File: config.mk
export PLATFORM = asap7
export DESIGN_NAME = control_sequencer_flat
export DESIGN_NICKNAME = d
export VERILOG_FILES = /design/src/rtl/cpu_pkg.sv /design/src/rtl/control_sequencer_if.sv /design/src/rtl/control_sequencer_microcode_rom.sv /design/src/rtl/control_sequencer.sv /design/src/flat_wrapper.sv
export SDC_FILE = /design/constraint.sdc
export NUM_CORES = 1
export LEC_CHECK = 0
export BUFFER_PORTS_ARGS = -buffer_cell BUFx2_ASAP7_75t_R
export CORE_MARGIN = 1
export CORE_UTILIZATION = 42
export CORNER = TC
export CTS_CLUSTER_DIAMETER = 8
export DETAILED_ROUTE_END_ITERATION = 7
export HOLD_SLACK_MARGIN = 3.0
export PLACE_DENSITY = 0.77
export SLEW_MARGIN = 10
export SYNTH_ARGS = -nofsm -noshare
export SYNTH_HDL_FRONTEND = slang
export SYNTH_SLANG_ARGS = --single-unit
export TNS_END_PERCENT = 30
File: constraint.sdc
# times in ps, capacitances in fF
create_clock -name clk -period 485 [get_ports clk]
set_clock_uncertainty 5 [all_clocks]
set_input_delay 72.75 -clock clk [delete_from_list [all_inputs] [get_ports clk]]
set_output_delay 72.75 -clock clk [all_outputs]
set_load 2 [all_outputs]
File: src/rtl/cpu_pkg.sv
// ---------------------------------------------------------------------------
// cpu_pkg
//   Shared definitions for the 8-bit CPU control path. The instruction
//   decoder and the assembler test vectors use the same definitions.
//   Contents:
//     OP_*        4-bit opcode values (instruction register [7:4])
//     CW_*        bit positions of the 16 control lines in a control word
//     STEP_*      micro-step numbers for fetch and execute
//     seq_state_t run/halt state of the sequencer
//     cw_bit()    one-hot control word for a single line
// ---------------------------------------------------------------------------
package cpu_pkg;

    localparam logic [3:0] OP_NOP = 4'h0;
    localparam logic [3:0] OP_LDA = 4'h1;
    localparam logic [3:0] OP_ADD = 4'h2;
    localparam logic [3:0] OP_SUB = 4'h3;
    localparam logic [3:0] OP_STA = 4'h4;
    localparam logic [3:0] OP_LDI = 4'h5;
    localparam logic [3:0] OP_JMP = 4'h6;
    localparam logic [3:0] OP_JC  = 4'h7;
    localparam logic [3:0] OP_JZ  = 4'h8;
    localparam logic [3:0] OP_OUT = 4'hE;
    localparam logic [3:0] OP_HLT = 4'hF;

    // Control word layout, MSB first: hlt mi ri ro io ii ai ao eo su bi oi ce co j fi
    localparam int CW_WIDTH = 16;
    localparam int CW_HLT   = 15;
    localparam int CW_MI    = 14;
    localparam int CW_RI    = 13;
    localparam int CW_RO    = 12;
    localparam int CW_IO    = 11;
    localparam int CW_II    = 10;
    localparam int CW_AI    = 9;
    localparam int CW_AO    = 8;
    localparam int CW_EO    = 7;
    localparam int CW_SU    = 6;
    localparam int CW_BI    = 5;
    localparam int CW_OI    = 4;
    localparam int CW_CE    = 3;
    localparam int CW_CO    = 2;
    localparam int CW_J     = 1;
    localparam int CW_FI    = 0;

    localparam int STEP_FETCH0 = 0;
    localparam int STEP_FETCH1 = 1;
    localparam int STEP_EXEC0  = 2;
    localparam int STEP_EXEC1  = 3;
    localparam int STEP_EXEC2  = 4;

    typedef logic [CW_WIDTH-1:0] cw_t;

    typedef enum logic {
        SEQ_RUN  = 1'b0,
        SEQ_HALT = 1'b1
    } seq_state_t;

    function automatic cw_t cw_bit(input int idx);
        return cw_t'(1) << idx;
    endfunction

endpackage

File: src/rtl/control_sequencer_if.sv
// ---------------------------------------------------------------------------
// control_sequencer_if
//   Signals between the control sequencer and the rest of the CPU.
//   Inputs to the sequencer:  opcode[3:0], cf, zf
//   Outputs of the sequencer: step, halted, and the 16 control lines
//   modport master : the sequencer side
//   modport slave  : the CPU datapath side
//
//   Timing contract (there is no valid/ready; every cycle carries a word):
//   the control lines are a combinational function of the current step,
//   opcode, cf, zf and halted, and they are valid for the whole cycle in
//   which step shows that value. The datapath acts on them at the next
//   rising clk edge, which is also the edge at which step advances.
// ---------------------------------------------------------------------------
interface control_sequencer_if #(
    parameter int STEP_W = 3
);
    logic [3:0]        opcode;
    logic              cf;
    logic              zf;
    logic [STEP_W-1:0] step;
    logic              halted;
    logic hlt, mi, ri, ro, io, ii, ai, ao, eo, su, bi, oi, ce, co, j, fi;

    modport master (
        input  opcode, cf, zf,
        output step, halted,
        output hlt, mi, ri, ro, io, ii, ai, ao, eo, su, bi, oi, ce, co, j, fi
    );

    modport slave (
        output opcode, cf, zf,
        input  step, halted,
        input  hlt, mi, ri, ro, io, ii, ai, ao, eo, su, bi, oi, ce, co, j, fi
    );
endinterface

File: src/rtl/control_sequencer_microcode_rom.sv
// ---------------------------------------------------------------------------
// microcode_rom
//   Purely combinational microcode table.
//   Ports:
//     opcode [3:0]       instruction opcode
//     step   [STEP_W-1:0] current micro-step
//     cf, zf             ALU flags; only consulted by JC/JZ at the first
//                        execute step
//     cw     [15:0]      control word (bit layout in cpu_pkg)
//   Steps beyond the last execute step yield an all-zero word.
// ---------------------------------------------------------------------------
module microcode_rom
    import cpu_pkg::*;
#(
    parameter int STEP_W = 3
) (
    input  logic [3:0]        opcode,
    input  logic [STEP_W-1:0] step,
    input  logic              cf,
    input  logic              zf,
    output cw_t               cw
);

    always_comb begin
        cw = '0;
        if (step == STEP_W'(STEP_FETCH0)) begin
            cw = cw_bit(CW_CO) | cw_bit(CW_MI);
        end else if (step == STEP_W'(STEP_FETCH1)) begin
            cw = cw_bit(CW_RO) | cw_bit(CW_II) | cw_bit(CW_CE);
        end else if (step == STEP_W'(STEP_EXEC0)) begin
            case (opcode)
                OP_LDA, OP_ADD, OP_SUB, OP_STA: cw = cw_bit(CW_IO) | cw_bit(CW_MI);
                OP_LDI: cw = cw_bit(CW_IO) | cw_bit(CW_AI);
                OP_JMP: cw = cw_bit(CW_IO) | cw_bit(CW_J);
                // A jump not taken leaves the word empty, which ends the instruction early.
                OP_JC:  cw = cf ? (cw_bit(CW_IO) | cw_bit(CW_J)) : '0;
                OP_JZ:  cw = zf ? (cw_bit(CW_IO) | cw_bit(CW_J)) : '0;
                OP_OUT: cw = cw_bit(CW_AO) | cw_bit(CW_OI);
                OP_HLT: cw = cw_bit(CW_HLT);
                default: cw = '0;
            endcase
        end else if (step == STEP_W'(STEP_EXEC1)) begin
            case (opcode)
                OP_LDA:         cw = cw_bit(CW_RO) | cw_bit(CW_AI);
                OP_ADD, OP_SUB: cw = cw_bit(CW_RO) | cw_bit(CW_BI);
                OP_STA:         cw = cw_bit(CW_AO) | cw_bit(CW_RI);
                default:        cw = '0;
            endcase
        end else if (step == STEP_W'(STEP_EXEC2)) begin
            case (opcode)
                OP_ADD:  cw = cw_bit(CW_EO) | cw_bit(CW_AI) | cw_bit(CW_FI);
                OP_SUB:  cw = cw_bit(CW_EO) | cw_bit(CW_AI) | cw_bit(CW_SU) | cw_bit(CW_FI);
                default: cw = '0;
            endcase
        end
    end

endmodule

File: src/rtl/control_sequencer.sv
// ---------------------------------------------------------------------------
// control_sequencer
//   Microcode sequencer for the 8-bit CPU. Holds the micro-step counter and
//   the sticky halt state, terminates instructions early when an execute
//   step has nothing to do, and fans the microcode word out to the named
//   control lines.
//   Ports:
//     clk    system clock, rising edge
//     clr_n  asynchronous active-low reset (step=0, not halted)
//     bus    control_sequencer_if.master: opcode/cf/zf in; step, halted and
//            the control lines out
//   Parameters:
//     STEPS  micro-steps per instruction (counter wraps after STEPS-1)
//     STEP_W counter width; 2**STEP_W must be >= STEPS
// ---------------------------------------------------------------------------
module control_sequencer
    import cpu_pkg::*;
#(
    parameter int STEPS  = 5,
    parameter int STEP_W = 3
) (
    input  logic                 clk,
    input  logic                 clr_n,
    control_sequencer_if.master  bus
);

    logic [STEP_W-1:0] step_q;
    seq_state_t        state_q;
    cw_t               cw_raw;
    cw_t               cw;
    logic              last_step;
    logic              early_done;

    microcode_rom #(
        .STEP_W (STEP_W)
    ) u_rom (
        .opcode (bus.opcode),
        .step   (step_q),
        .cf     (bus.cf),
        .zf     (bus.zf),
        .cw     (cw_raw)
    );

    // While halted only hlt is driven, regardless of opcode or flags.
    assign cw = (state_q == SEQ_HALT) ? cw_bit(CW_HLT) : cw_raw;

    assign last_step  = (step_q == STEP_W'(STEPS - 1));
    // Fetch words are never empty, so the zero test only matters from T2 on.
    assign early_done = (step_q >= STEP_W'(STEP_EXEC0)) && (cw_raw == '0);

    always_ff @(posedge clk or negedge clr_n) begin
        if (!clr_n) begin
            step_q  <= '0;
            state_q <= SEQ_RUN;
        end else begin
            case (state_q)
                SEQ_RUN: begin
                    if (cw_raw[CW_HLT]) begin
                        // step is left where it is so the halting step stays visible
                        state_q <= SEQ_HALT;
                    end else if (early_done || last_step) begin
                        step_q <= '0;
                    end else begin
                        step_q <= step_q + STEP_W'(1);
                    end
                end
                SEQ_HALT: begin
                    state_q <= SEQ_HALT;
                end
                default: begin
                    state_q <= SEQ_RUN;
                    step_q  <= '0;
                end
            endcase
        end
    end

    assign bus.step   = step_q;
    assign bus.halted = (state_q == SEQ_HALT);

    assign bus.hlt = cw[CW_HLT];
    assign bus.mi  = cw[CW_MI];
    assign bus.ri  = cw[CW_RI];
    assign bus.ro  = cw[CW_RO];
    assign bus.io  = cw[CW_IO];
    assign bus.ii  = cw[CW_II];
    assign bus.ai  = cw[CW_AI];
    assign bus.ao  = cw[CW_AO];
    assign bus.eo  = cw[CW_EO];
    assign bus.su  = cw[CW_SU];
    assign bus.bi  = cw[CW_BI];
    assign bus.oi  = cw[CW_OI];
    assign bus.ce  = cw[CW_CE];
    assign bus.co  = cw[CW_CO];
    assign bus.j   = cw[CW_J];
    assign bus.fi  = cw[CW_FI];

endmodule

File: src/flat_wrapper.sv
// flat-port wrapper written by rule: the top's interface ports become plain ports
module control_sequencer_flat import cpu_pkg::*;
#(
    parameter int STEPS  = 5,
    parameter int STEP_W = 3
)
  (clk, clr_n, bus_opcode, bus_cf, bus_zf, bus_step, bus_halted, bus_hlt, bus_mi, bus_ri, bus_ro, bus_io, bus_ii, bus_ai, bus_ao, bus_eo, bus_su, bus_bi, bus_oi, bus_ce, bus_co, bus_j, bus_fi);
  control_sequencer_if #(.STEP_W(STEP_W)) bus_i ();
  input  logic clk;
  input  logic clr_n;
  input wire logic [$bits(bus_i.opcode)-1:0] bus_opcode;
  input wire logic [$bits(bus_i.cf)-1:0] bus_cf;
  input wire logic [$bits(bus_i.zf)-1:0] bus_zf;
  output wire logic [$bits(bus_i.step)-1:0] bus_step;
  output wire logic [$bits(bus_i.halted)-1:0] bus_halted;
  output wire logic [$bits(bus_i.hlt)-1:0] bus_hlt;
  output wire logic [$bits(bus_i.mi)-1:0] bus_mi;
  output wire logic [$bits(bus_i.ri)-1:0] bus_ri;
  output wire logic [$bits(bus_i.ro)-1:0] bus_ro;
  output wire logic [$bits(bus_i.io)-1:0] bus_io;
  output wire logic [$bits(bus_i.ii)-1:0] bus_ii;
  output wire logic [$bits(bus_i.ai)-1:0] bus_ai;
  output wire logic [$bits(bus_i.ao)-1:0] bus_ao;
  output wire logic [$bits(bus_i.eo)-1:0] bus_eo;
  output wire logic [$bits(bus_i.su)-1:0] bus_su;
  output wire logic [$bits(bus_i.bi)-1:0] bus_bi;
  output wire logic [$bits(bus_i.oi)-1:0] bus_oi;
  output wire logic [$bits(bus_i.ce)-1:0] bus_ce;
  output wire logic [$bits(bus_i.co)-1:0] bus_co;
  output wire logic [$bits(bus_i.j)-1:0] bus_j;
  output wire logic [$bits(bus_i.fi)-1:0] bus_fi;
  assign bus_i.opcode = bus_opcode;
  assign bus_i.cf = bus_cf;
  assign bus_i.zf = bus_zf;
  assign bus_step = bus_i.step;
  assign bus_halted = bus_i.halted;
  assign bus_hlt = bus_i.hlt;
  assign bus_mi = bus_i.mi;
  assign bus_ri = bus_i.ri;
  assign bus_ro = bus_i.ro;
  assign bus_io = bus_i.io;
  assign bus_ii = bus_i.ii;
  assign bus_ai = bus_i.ai;
  assign bus_ao = bus_i.ao;
  assign bus_eo = bus_i.eo;
  assign bus_su = bus_i.su;
  assign bus_bi = bus_i.bi;
  assign bus_oi = bus_i.oi;
  assign bus_ce = bus_i.ce;
  assign bus_co = bus_i.co;
  assign bus_j = bus_i.j;
  assign bus_fi = bus_i.fi;
  control_sequencer #(.STEPS(STEPS), .STEP_W(STEP_W)) u_core (.clk(clk), .clr_n(clr_n), .bus(bus_i));
endmodule
After elaboration in Yosys (flattened, before gate mapping):

Index checks and enable logic that the tools add are counted.

* output and inout port bits: 20
* flip-flop bits (word level): 4
* input port bits: 8
* word-level logic and storage cells: 41

* $add $sub $neg: 1
* reductions and logical operators: 7
* order comparisons: 1
* mux-type cells: 14
* bitwise operators: 2
* equal/unequal tests: 14

Operator list (count)
* $pmux W16 S7: 1
* $mux W16: 5
* $pmux W14 S3: 1
* $mux W12: 2
* $pmux W10 S2: 1
* $eq A4 B3 Y1 const B: 4
* $logic_not A16 Y1: 1
* $eq A4 B4 Y1 const B: 3
* $mux W10: 1
* $eq A4 B2 Y1 const B: 2
* $eq A3 B2 Y1 const B: 2
* $eq A4 B1 Y1 const B: 1
* $reduce_or A4 Y1: 1
* $add A3 B1 Y3 const B: 1
* $eq A3 B1 Y1 const B: 1
* $eq A3 B3 Y1 const B: 1
* $ge A3 B2 Y1 const B: 1
* $logic_not A3 Y1: 1
* $mux W3: 1
* $not A1 Y1: 2
* $pmux W1 S2: 1
* $reduce_and A2 Y1: 1
* $reduce_or A2 Y1: 1
* $logic_and A1 B1 Y1: 1
* 2 further kinds: 2

Depth between registers and ports, before layout:

Gate-level depths: netlist of run 1.

* word-level depth: 11
* depth in mapped cells: 7
* depth with buffers taken out: 5

Modules after synthesis:

A second synthesis of run 1 with hierarchy kept.

* cell total of the unflattened synthesis: 95
* area, all modules: 10.235 sq um

Modules (own cells, without submodules)
* control_sequencer: seq. area each 1.516 sq um, area each 5.409 sq um, instances 1, cells each 45
* microcode_rom: seq. area each 0.000 sq um, area each 4.826 sq um, instances 1, cells each 50

Worst setup path before layout of run 1:

OpenSTA, ideal clock, no wires.

* kind: input -> output
* start: input port bus_opcode[2]
* end: output port bus_ao
* path slack: 200.9 ps
* arrival time: 206.4 ps
* cell stages on the path: 5
* buffers on the path: 1
* required time: 407.2 ps
* cells stage by stage: BUFx6f -> AND3x1 -> AND3x2 -> AND3x1 -> OR2x2

* word-level cells in the longest chain between the ends: 8
* elaborated cells on any way between the ends: 19
* those cells by class: 10 x eq/ne; 7 x mux; 2 x reduce/logical

Ends and longest elaborated chain
* start, declared: line flat_wrapper.sv:11 `input wire logic [$bits(bus_i.opcode)-1:0] bus_opcode;`
* $eq A4 B2 Y1: line control_sequencer_microcode_rom.sv:31, control_sequencer_microcode_rom.sv:43
* $reduce_or A2 Y1: line control_sequencer_microcode_rom.sv:43 `case (opcode)`
* $pmux W14 S3: line control_sequencer_microcode_rom.sv:43
* $mux W16: line control_sequencer_microcode_rom.sv:42 `end else if (step == STEP_W'(STEP_EXEC1)) begin`
* $mux W16 (*): line control_sequencer_microcode_rom.sv:30 `end else if (step == STEP_W'(STEP_EXEC0)) begin`
* $mux W16 (*): line control_sequencer_microcode_rom.sv:28 `end else if (step == STEP_W'(STEP_FETCH1)) begin`
* $mux W16 (*): line control_sequencer_microcode_rom.sv:26 `if (step == STEP_W'(STEP_FETCH0)) begin`
* $mux W16 (*): line control_sequencer.sv:45 `assign cw = (state_q == SEQ_HALT) ? cw_bit(CW_HLT) : cw_raw;`
* end, declared: line flat_wrapper.sv:23 `output wire logic [$bits(bus_i.ao)-1:0] bus_ao;`

Every way passes the cells marked *; elsewhere a longest branch is shown, timed or not.

Final worst setup path of run 1:

* start: register u_core.step_q[1] (netlist: u_core.bus.step[1])
* end: output port bus_ao

* word-level cells in the longest chain between the ends: 7
* elaborated cells on any way between the ends: 11
* those cells by class: 4 x eq/ne; 6 x mux; 1 x reduce/logical

Ends and longest elaborated chain
* start, declared: line control_sequencer.sv:27 `logic [STEP_W-1:0] step_q;`
* start signal, assigned: line control_sequencer.sv:64 `step_q <= step_q + STEP_W'(1);`
* $eq A3 B3 Y1: line control_sequencer_microcode_rom.sv:49 `end else if (step == STEP_W'(STEP_EXEC2)) begin`
* $mux W10: line control_sequencer_microcode_rom.sv:49
* $mux W16: line control_sequencer_microcode_rom.sv:42
* $mux W16: line control_sequencer_microcode_rom.sv:30
* $mux W16: line control_sequencer_microcode_rom.sv:28
* $mux W16 (*): line control_sequencer_microcode_rom.sv:26
* $mux W16 (*): line control_sequencer.sv:45

Marks and branches as above.

==> results of run 1 <==
[power breakdown]
| group | leakage [nW] | total, mW | internal [mW] | switching [mW] |
|---|---|---|---|---|
| clock network | 0.205 | 0.00968 | 0.00620 | 0.00348 |
| logic | 8.10 | 0.0978 | 0.0539 | 0.0439 |
| registers | 0.675 | 0.0327 | 0.0175 | 0.0152 |
[metal layers]
metal | vias up | GRT usage
M7 | - | 0
M6 | 0 | 0
M5 | 0 | 0.0308
M4 | 20 | 0.0146
M3 | 55 | 0.112
M2 | 406 | 0.109
M1 | 315 | -
[cells in the mapped netlist (all sizes together)]
| cell type | instances | area share |
|---|---|---|
| TIEHI | 1 | 0.0048 |
| OA211 | 2 | 0.026 |
| OR2 | 5 | 0.048 |
| AND3 | 14 | 0.14 |
| XNOR2 | 3 | 0.054 |
| NOR2 | 3 | 0.035 |
| OA31 | 1 | 0.024 |
| AO211 | 1 | 0.026 |
| AND5 | 3 | 0.038 |
| DFFASRHQN | 4 | 0.17 |
| BUF | 8 | 0.10 |
| AO221 | 2 | 0.032 |
| AOI211 | 1 | 0.019 |
| AO21 | 6 | 0.058 |
| OR3 | 1 | 0.0096 |
| AND2 | 7 | 0.067 |
| OA21 | 2 | 0.022 |
| AND4 | 2 | 0.022 |
| INV | 7 | 0.042 |
| AO32 | 1 | 0.013 |
| AO31 | 2 | 0.051 |
[sequential cells by signal (all words and copies together) (netlist names)]
name / count
u_core.bus.step: 3
u_core.bus.halted: 1
[metrics by stage]
step,util,cells
4_1_cts,0.575,133
2_1_floorplan,-,79
5_1_grt,0.575,133
3_3_place_gp,0.564,130
6_report,0.575,133
3_5_place_dp,0.564,130
[area by class of cell]
cell class | instances | share of cell area
Multi-Input combinational cell | 56 | 0.545
Timing Repair Buffer | 27 | 0.173
Sequential cell | 4 | 0.133
Tap cell | 32 | 0.0818
Inverter | 7 | 0.0332
Clock buffer | 3 | 0.0192
Tie cell | 4 | 0.0153
[worst min path at each step]
| stage | startpoint | slack [ps] | end | cells after the start |
|---|---|---|---|---|
| after floorplan | clr_n | 47 | u_core.bus.halted$_DFF_PN0_ | 0 |
| after global placement | clr_n | 62 | u_core.bus.step[2]$_DFFE_PN0P_ | 1 |
| after detailed placement | clr_n | 63 | u_core.bus.step[0]$_DFFE_PN0P_ | 1 |
| after CTS | clr_n | 26 | u_core.bus.step[2]$_DFFE_PN0P_ | 1 |
| after global routing | clr_n | 25 | u_core.bus.step[2]$_DFFE_PN0P_ | 1 |
| final | clr_n | 27 | u_core.bus.step[0]$_DFFE_PN0P_ | 1 |
[cell families after synthesis]
family          share of synthesized area
xor+xnor                           0.0545
buf+inv                             0.146
flops                               0.167
other cells                       0.00481
simple gates                        0.357
compound gates                      0.271
==> run metrics, run 1 <==
Pleak=8.98 nW; CTS Sinks=4; dpl ws=165 ps; routed length on M4=19 um; CTS Hold Buffers Added=0; die width=6.65 um; GRT Overall Usage=0.0545; FF-to-FF path depth=5; Avg Cell Area, Syn=0.120 um^2; Post-Syn Area=9.10 um^2; DR pass1 iterations=2; Worst-path clk slew=9 ps; Num CTS Buffers=3; Max VDD drop=4.13 mV; DIE AREA=44.3 um^2; Final ANT Viol Nets=0; max-slew violation count=0; max cap viols=0; Starting Density=0.459; P&R area growth vs syn=25.3%; CP max stage cell=DFFASRHQNx1; Req. time, crit path=407 ps; DP Area=11.2 um^2; CTS max path bufs=2; clk root buf=BUFx2; port bufs=27; clock latency at the later pin of the worst-skew pair=33 ps; Core ar.=19.8 um^2; CTS resizes=0; setup slack, reg-to-reg=215 ps; Crit path max-delay family=flip-flops; Crit. path cell count=5; Hold WS=26.5 ps; P per Cell Area=12300 nW/um^2; initial DRC count=4; CTS H-tree lvls=1; Via Count=796; commonest non-fill, non-tap cell in the layout=BUFx2; post-CTS setup buffers=0; Worst setup SP type=register; hold violation count in the final report=0; Final setup viols=0; worst path cell trace=INVx2 -> AND3x1 -> AND3x1 -> OR2x2 -> BUFx2; Yosys cell types=27; WP buf/inv=2; crit path from=u_core.bus.step[1]$_DFFE_PN0P_; design area=11.4 um^2; Setup WS post-layout=141 ps; drt total wl=187 um; via/cell ratio=5.98; R2R Path Start=u_core.bus.step[2]$_DFFE_PN0P_; Top Metal Used=M5; maximum fanout along the worst path=9; first-pass GRT wire length=316 um; Worst Setup EP=bus_ao; RSZ-0062 raised after global routing=no; antenna cells=0; actual slew at the worst max-slew pin=94.3 ps; register area=1.52 um^2; Worst EP arrival=266 ps; Setup TNS=0 ps; DRC viols=0; crit share post-route=0.710; Die Span Y=6.65 um; Final HPWL DP=158 um; Rel. slew slack=0.705; min Tclk post-route=344 ps; CTS tree=done; post-layout net count=111; Worst path max stage delay=91 ps; M3 WL=91 um; Synth Warn #=1; reg2reg end=u_core.bus.step[0]$_DFFE_PN0P_; M2 WL=62 um; pin count of the biggest net entering global routing=14; sequential share of the synthesized area=0.167; worst hold path class=input pin to asynchronous set/reset pin; Worst Setup End Kind=output pin; total power=0.140 mW; #FFs+latches synth=4; # rows=16; global route overflow=0; most used cell along the critical path=AND3x1; run status=finished, final reports clean; routed len/inst=1.41 um; I/O Pins=28; fillers=135; ratio of cells with drive above 1 in the final layout=0.564; crit path kind=register to output pin; Max Clock Freq=2910 MHz; gpl congestion=0.489; Cells after Synth=76; vias in the first global route=762; multi-input logic area=6.21 um^2; most frequent cells in the layout=BUFx2 (30), AND3x1 (13), AND2x2 (7)
(Power assumes the default switching activity.)
==> run 2, diff against run 1 <==
==> constraint.sdc (replaced) <==
# times in ps, capacitances in fF
create_clock -name clk -period 344 [get_ports clk]
set_clock_uncertainty 5 [all_clocks]
set_input_delay 51.6 -clock clk [delete_from_list [all_inputs] [get_ports clk]]
set_output_delay 51.6 -clock clk [all_outputs]
set_load 2 [all_outputs]
==> run metrics, run 2 (synthesis gave the netlist of run 1 again) <==
run status=finished, final reports clean (unchanged); crit path kind=register to output pin (unchanged); clk root buf=BUFx2 (unchanged); port bufs=27 (unchanged); # rows=16 (unchanged); fillers=112 (was 135); actual slew at the worst max-slew pin=94.5 ps (was 94.3 ps); peak-usage layer in the global routing report=M2 (was M3); global route overflow=0 (unchanged); CTS Sinks=4 (unchanged); drt total wl=195 um (was 187 um); Core ar.=19.8 um^2 (unchanged); Max VDD drop=6.68 mV (was 4.13 mV); min Tclk post-route=323 ps; Max Clock Freq=3090 MHz; CTS Hold Buffers Added=0 (unchanged); final core utilization=0.579 (was 0.575); CTS max path bufs=2 (unchanged); antenna cells=0 (unchanged); CTS tree=done (unchanged); Clk pwr share=0.070 (was 0.069); Num CTS Buffers=3 (unchanged); P per Cell Area=17500 nW/um^2 (was 12300 nW/um^2); part of the power in registers=0.209 (was 0.233); crit share post-route=0.939; ratio of cells with drive above 1 in the final layout=0.569 (was 0.564); via/cell ratio=6.23 (was 5.98); commonest non-fill, non-tap cell in the layout=BUFx2 (unchanged); Final setup viols=0 (unchanged); gpl congestion=0.490 (was 0.489); Final ANT Viol Nets=0 (unchanged); Pleak=9.09 nW (was 8.98 nW); first-pass GRT wire length=318 um (was 316 um); Net Sw Power=0.0896 mW (was 0.0627 mW); DR pass1 iterations=2 (unchanged); die width=6.65 um (unchanged); Worst EP arrival=267 ps (was 266 ps); routed len/inst=1.46 um (was 1.41 um); Worst setup SP type=register (unchanged); GR Layer Usage M4=0.0204 (was 0.0146); Worst Setup End Kind=output pin (unchanged); Req. time, crit path=287 ps (was 407 ps); Worst-path clk slew=10 ps (was 9 ps); hold violation count in the final report=0 (unchanged); Int Pwr=0.111 mW (was 0.0776 mW); vias in the first global route=773 (was 762); initial DRC count=24 (was 4); Die Span Y=6.65 um (unchanged); max cap viols=0 (unchanged); CTS resizes=0 (unchanged); CTS H-tree lvls=1 (unchanged); max-slew violation count=0 (unchanged); clock latency at the later pin of the worst-skew pair=34 ps (was 33 ps); Starting Density=0.459 (unchanged); Setup TNS=0 ps (unchanged); DIE AREA=44.3 um^2 (unchanged); RSZ-0062 raised after global routing=no (unchanged); post-layout net count=112 (was 111); GRT Overall Usage=0.0553 (was 0.0545); Switching Share=0.446 (was 0.447); worst hold path class=input pin to asynchronous set/reset pin (unchanged); Via Count=835 (was 796); Rel. slew slack=0.705 (about the same); Comb pwr share=0.721 (was 0.697); maximum fanout along the worst path=10 (was 9); pin count of the biggest net entering global routing=14 (unchanged); Final HPWL DP=161 um (was 158 um); I/O Pins=28 (unchanged); DRC viols=0 (unchanged); M3 GRT Util=0.113 (was 0.112); M2 GRT Util=0.113 (was 0.109); max reg flops=3 (unchanged); P&R area growth vs syn=26.3% (was 25.3%); most frequent cells in the layout=BUFx2 (30), AND3x1 (13), AND2x2 (7) (unchanged); post-CTS setup buffers=0 (unchanged)
[run 2: changes by cell type in the layout (fill, tap and decap cells not counted)]
cell,change
BUFx3,+1
[run 2: area by class of cell]
type / instances / area, um^2 / area share
repair buffers: 28 / 2.06 / 0.179
tie cells: 4 / 0.175 / 0.0152
well taps: 32 / 0.933 / 0.0812
inverters: 7 / 0.379 / 0.0330
multi-input cells: 56 / 6.21 / 0.541
flip-flops and latches: 4 / 1.52 / 0.132
clock buffers: 3 / 0.219 / 0.0190
[run 2: worst max-delay path, cell delays in order, from the launching register on]
cell         delay (ps)
DFFASRHQNx1          88
AND2x2               41
AND3x2               34
AND3x1               28
OR2x2                20
BUFx2                20
[run 2: power by group through the flow]
stage	logic, mW	clock network [mW]	registers (mW)
2_1_floorplan	0.137	0	0.0320
3_3_place_gp	0.145	0	0.0419
3_5_place_dp	0.145	0	0.0421
4_1_cts	0.146	0.0141	0.0419
5_1_grt	0.151	0.0149	0.0428
6_report	0.145	0.0141	0.0420
[run 2: layer usage]
layer / wire [um] / part of all wire
M2: 69 / 0.35
M3: 94 / 0.48
M4: 20 / 0.10
M5: 10 / 0.051
M6: 0 / 0
M7: 0 / 0
[run 2: metrics by stage]
stage / setup WS (ps) / power (mW) / hold slack (ps) / cells / instance area (um^2)
2_1_floorplan: 84.4 / 0.169 / 25.4 / 79 / 9.23
3_3_place_gp: 64.2 / 0.187 / 41.7 / 131 / 11.3
3_5_place_dp: 60.5 / 0.187 / 41.8 / 131 / 11.3
4_1_cts: 23.0 / 0.202 / 4.82 / 134 / 11.5
5_1_grt: 16.1 / 0.209 / 3.60 / 134 / 11.5
6_report: 20.9 / 0.201 / 4.79 / 134 / 11.5
[run 2: final timing paths]
kind	startpoint	endpoint	slack, ps	cells after the start
max	u_core.bus.step[2]$_DFFE_PN0P_	bus_ao	21	5
min	clr_n	u_core.bus.step[2]$_DFFE_PN0P_	5	1
max reg2reg	u_core.bus.step[2]$_DFFE_PN0P_	u_core.bus.step[0]$_DFFE_PN0P_	71	5
min reg2reg	u_core.bus.step[1]$_DFFE_PN0P_	u_core.bus.step[2]$_DFFE_PN0P_	80	2
max in group asynchronous	clr_n	u_core.bus.step[1]$_DFFE_PN0P_	315	1
min in group clk	bus_opcode[0]	u_core.bus.halted$_DFF_PN0_	58	2
==> run 3, diff against run 2 <==
--- a/config.mk
+++ b/config.mk
@@ -6,13 +6,14 @@
 export NUM_CORES = 1
 export LEC_CHECK = 0
 export BUFFER_PORTS_ARGS = -buffer_cell BUFx2_ASAP7_75t_R
+export CAP_MARGIN = 40
 export CORE_MARGIN = 1
 export CORE_UTILIZATION = 42
 export CORNER = TC
 export CTS_CLUSTER_DIAMETER = 8
 export DETAILED_ROUTE_END_ITERATION = 7
 export HOLD_SLACK_MARGIN = 3.0
-export PLACE_DENSITY = 0.77
+export PLACE_DENSITY = 0.79
 export SLEW_MARGIN = 10
 export SYNTH_ARGS = -nofsm -noshare
 export SYNTH_HDL_FRONTEND = slang
==> constraint.sdc (replaced) <==
# times in ps, capacitances in fF
create_clock -name clk -period 290 [get_ports clk]
set_clock_uncertainty 5 [all_clocks]
set_input_delay 43.5 -clock clk [delete_from_list [all_inputs] [get_ports clk]]
set_output_delay 43.5 -clock clk [all_outputs]
set_load 2 [all_outputs]
==> run metrics, run 3 (synthesis gave the netlist of run 1 again) <==
CTS Sinks=4 (unchanged); Req. time, crit path=242 ps (was 287 ps); gpl congestion=0.482 (was 0.490); DIE AREA=44.3 um^2 (unchanged); min Tclk post-route=290 ps; P&R area growth vs syn=35.9% (was 26.3%); clk root buf=BUFx2 (unchanged); Num CTS Buffers=3 (unchanged); die width=6.65 um (unchanged); Core ar.=19.8 um^2 (unchanged); Final HPWL DP=180 um (was 161 um); crit path kind=register to output pin (unchanged); CTS max path bufs=2 (unchanged); max reg flops=3 (unchanged); dpl ws=19.7 ps (was 60.5 ps); post-layout net count=119 (was 112); Setup WS post-layout=0.449 ps (was 20.9 ps); crit share post-route=0.998; Die Span Y=6.65 um (unchanged); hold violation count in the final report=0 (unchanged); antenna cells=0 (unchanged); Max VDD drop=8.49 mV (was 6.68 mV); Worst Setup End Kind=output pin (unchanged); via/cell ratio=6.28 (was 6.23); ratio of cells with drive above 1 in the final layout=0.606 (was 0.569); Worst-path clk slew=9 ps (was 10 ps); P per Cell Area=21800 nW/um^2 (was 17500 nW/um^2); Worst EP arrival=241 ps (was 267 ps); Via Count=886 (was 835); final std cells w/o fill=141 (was 134); max-slew violation count=0 (unchanged); Hold WS=12.7 ps (was 4.79 ps); worst hold path class=input pin to asynchronous set/reset pin (unchanged); Placed Cells=133 (was 131); clock latency at the later pin of the worst-skew pair=34 ps (about the same); initial DRC count=14 (was 24); first-pass GRT wire length=365 um (was 318 um); CTS tree=done (unchanged); routed len/inst=1.58 um (was 1.46 um); Worst setup SP type=register (unchanged); total power=0.269 mW (was 0.201 mW); pin count of the biggest net entering global routing=14 (unchanged); setup slack, reg-to-reg=41 ps (was 71 ps); Pleak=10.4 nW (was 9.09 nW); RSZ-0062 raised after global routing=yes (was no); Final setup viols=0 (unchanged); drt total wl=223 um (was 195 um); vias in the first global route=860 (was 773); R2R Path Start=u_core.bus.step[0]$_DFFE_PN0P_ (was u_core.bus.step[2]$_DFFE_PN0P_); I/O Pins=28 (unchanged); actual slew at the worst max-slew pin=103 ps (was 94.5 ps); DR pass1 iterations=2 (unchanged); max cap viols=0 (unchanged); maximum fanout along the worst path=5 (was 10); DRC viols=0 (unchanged); # rows=16 (unchanged); Starting Density=0.459 (unchanged); run status=finished, final reports clean (unchanged); GRT Overall Usage=0.0657 (was 0.0553); Final ANT Viol Nets=0 (unchanged); Max Clock Freq=3450 MHz; CTS H-tree lvls=1 (unchanged); global route overflow=0 (unchanged); Rel. slew slack=0.679 (was 0.705); reg2reg end=u_core.bus.step[0]$_DFFE_PN0P_ (unchanged); FF-to-FF path depth=7 (was 5); port bufs=27 (unchanged); commonest non-fill, non-tap cell in the layout=BUFx2 (unchanged); most frequent cells in the layout=BUFx2 (28), AND3x1 (12), BUFx3 (9) (was BUFx2 (30), AND3x1 (13), AND2x2 (7))
==> run 3: power breakdown <==
group | switching, mW | leakage [nW] | internal (mW)
Sequential | 0.0151 | 0.675 | 0.0292
Clock | 0.00592 | 0.205 | 0.0104
Combinational | 0.0941 | 9.51 | 0.115
==> run 3: timing repair <==
item,in CTS,in global routing
endpoints found under the hold margin,4,0
gates cloned,0,0
resized for setup,3,4
hold buffers,1,0
setup buffers,4,0
pin swaps,1,0
setup endpoints to repair,4,6
==> run 3: per-stage QoR <==
step                      TNS [ps]  cell area, um^2  utilization
after floorplan                  0             9.23            -
after global placement           0             11.4        0.577
after detailed placement         0             11.4        0.577
after CTS                        0             12.3        0.619
after global routing         -17.7             12.4        0.624
final                            0             12.4        0.624
==> run 3: worst max-delay path by stage <==
stage / from / to / slack [ps] / depth (start not counted)
after CTS: u_core.bus.step[0]$_DFFE_PN0P_ / bus_ai / 0.7 / 5
after detailed placement: u_core.bus.step[0]$_DFFE_PN0P_ / bus_io / 20 / 5
after global placement: u_core.bus.step[0]$_DFFE_PN0P_ / bus_io / 25 / 5
final: u_core.bus.step[0]$_DFFE_PN0P_ / bus_ai / 0.4 / 5
after global routing: u_core.bus.step[2]$_DFFE_PN0P_ / bus_ao / -6 / 5
after floorplan: u_core.bus.step[0]$_DFFE_PN0P_ / u_core.bus.step[0]$_DFFE_PN0P_ / 34 / 6
==> run 3: worst max-delay path, cell delays in order, from the launching register on <==
cell         delay [ps]
DFFASRHQNx1          70
BUFx3                29
XNOR2x2              28
AND5x1               40
OA21x2               23
BUFx3                19
==> run 3: final cells by class <==
cell class              instances  area [um^2]
well taps                      32        0.933
multi-input cells              56         6.39
fillers                       119         7.46
flip-flops and latches          4         1.52
repair buffers                 35         2.76
tie cells                       4        0.175
clock buffers                   3        0.219
inverters                       7        0.379
==> run 3: metal layers <==
layer	wire [um]	vias to the layer above	global-route usage
M1	-	331	-
M2	67	456	0.129
M3	116	77	0.140
M4	25	22	0.0252
M5	13	0	0.0249
M6	0	0	0
M7	0	-	0
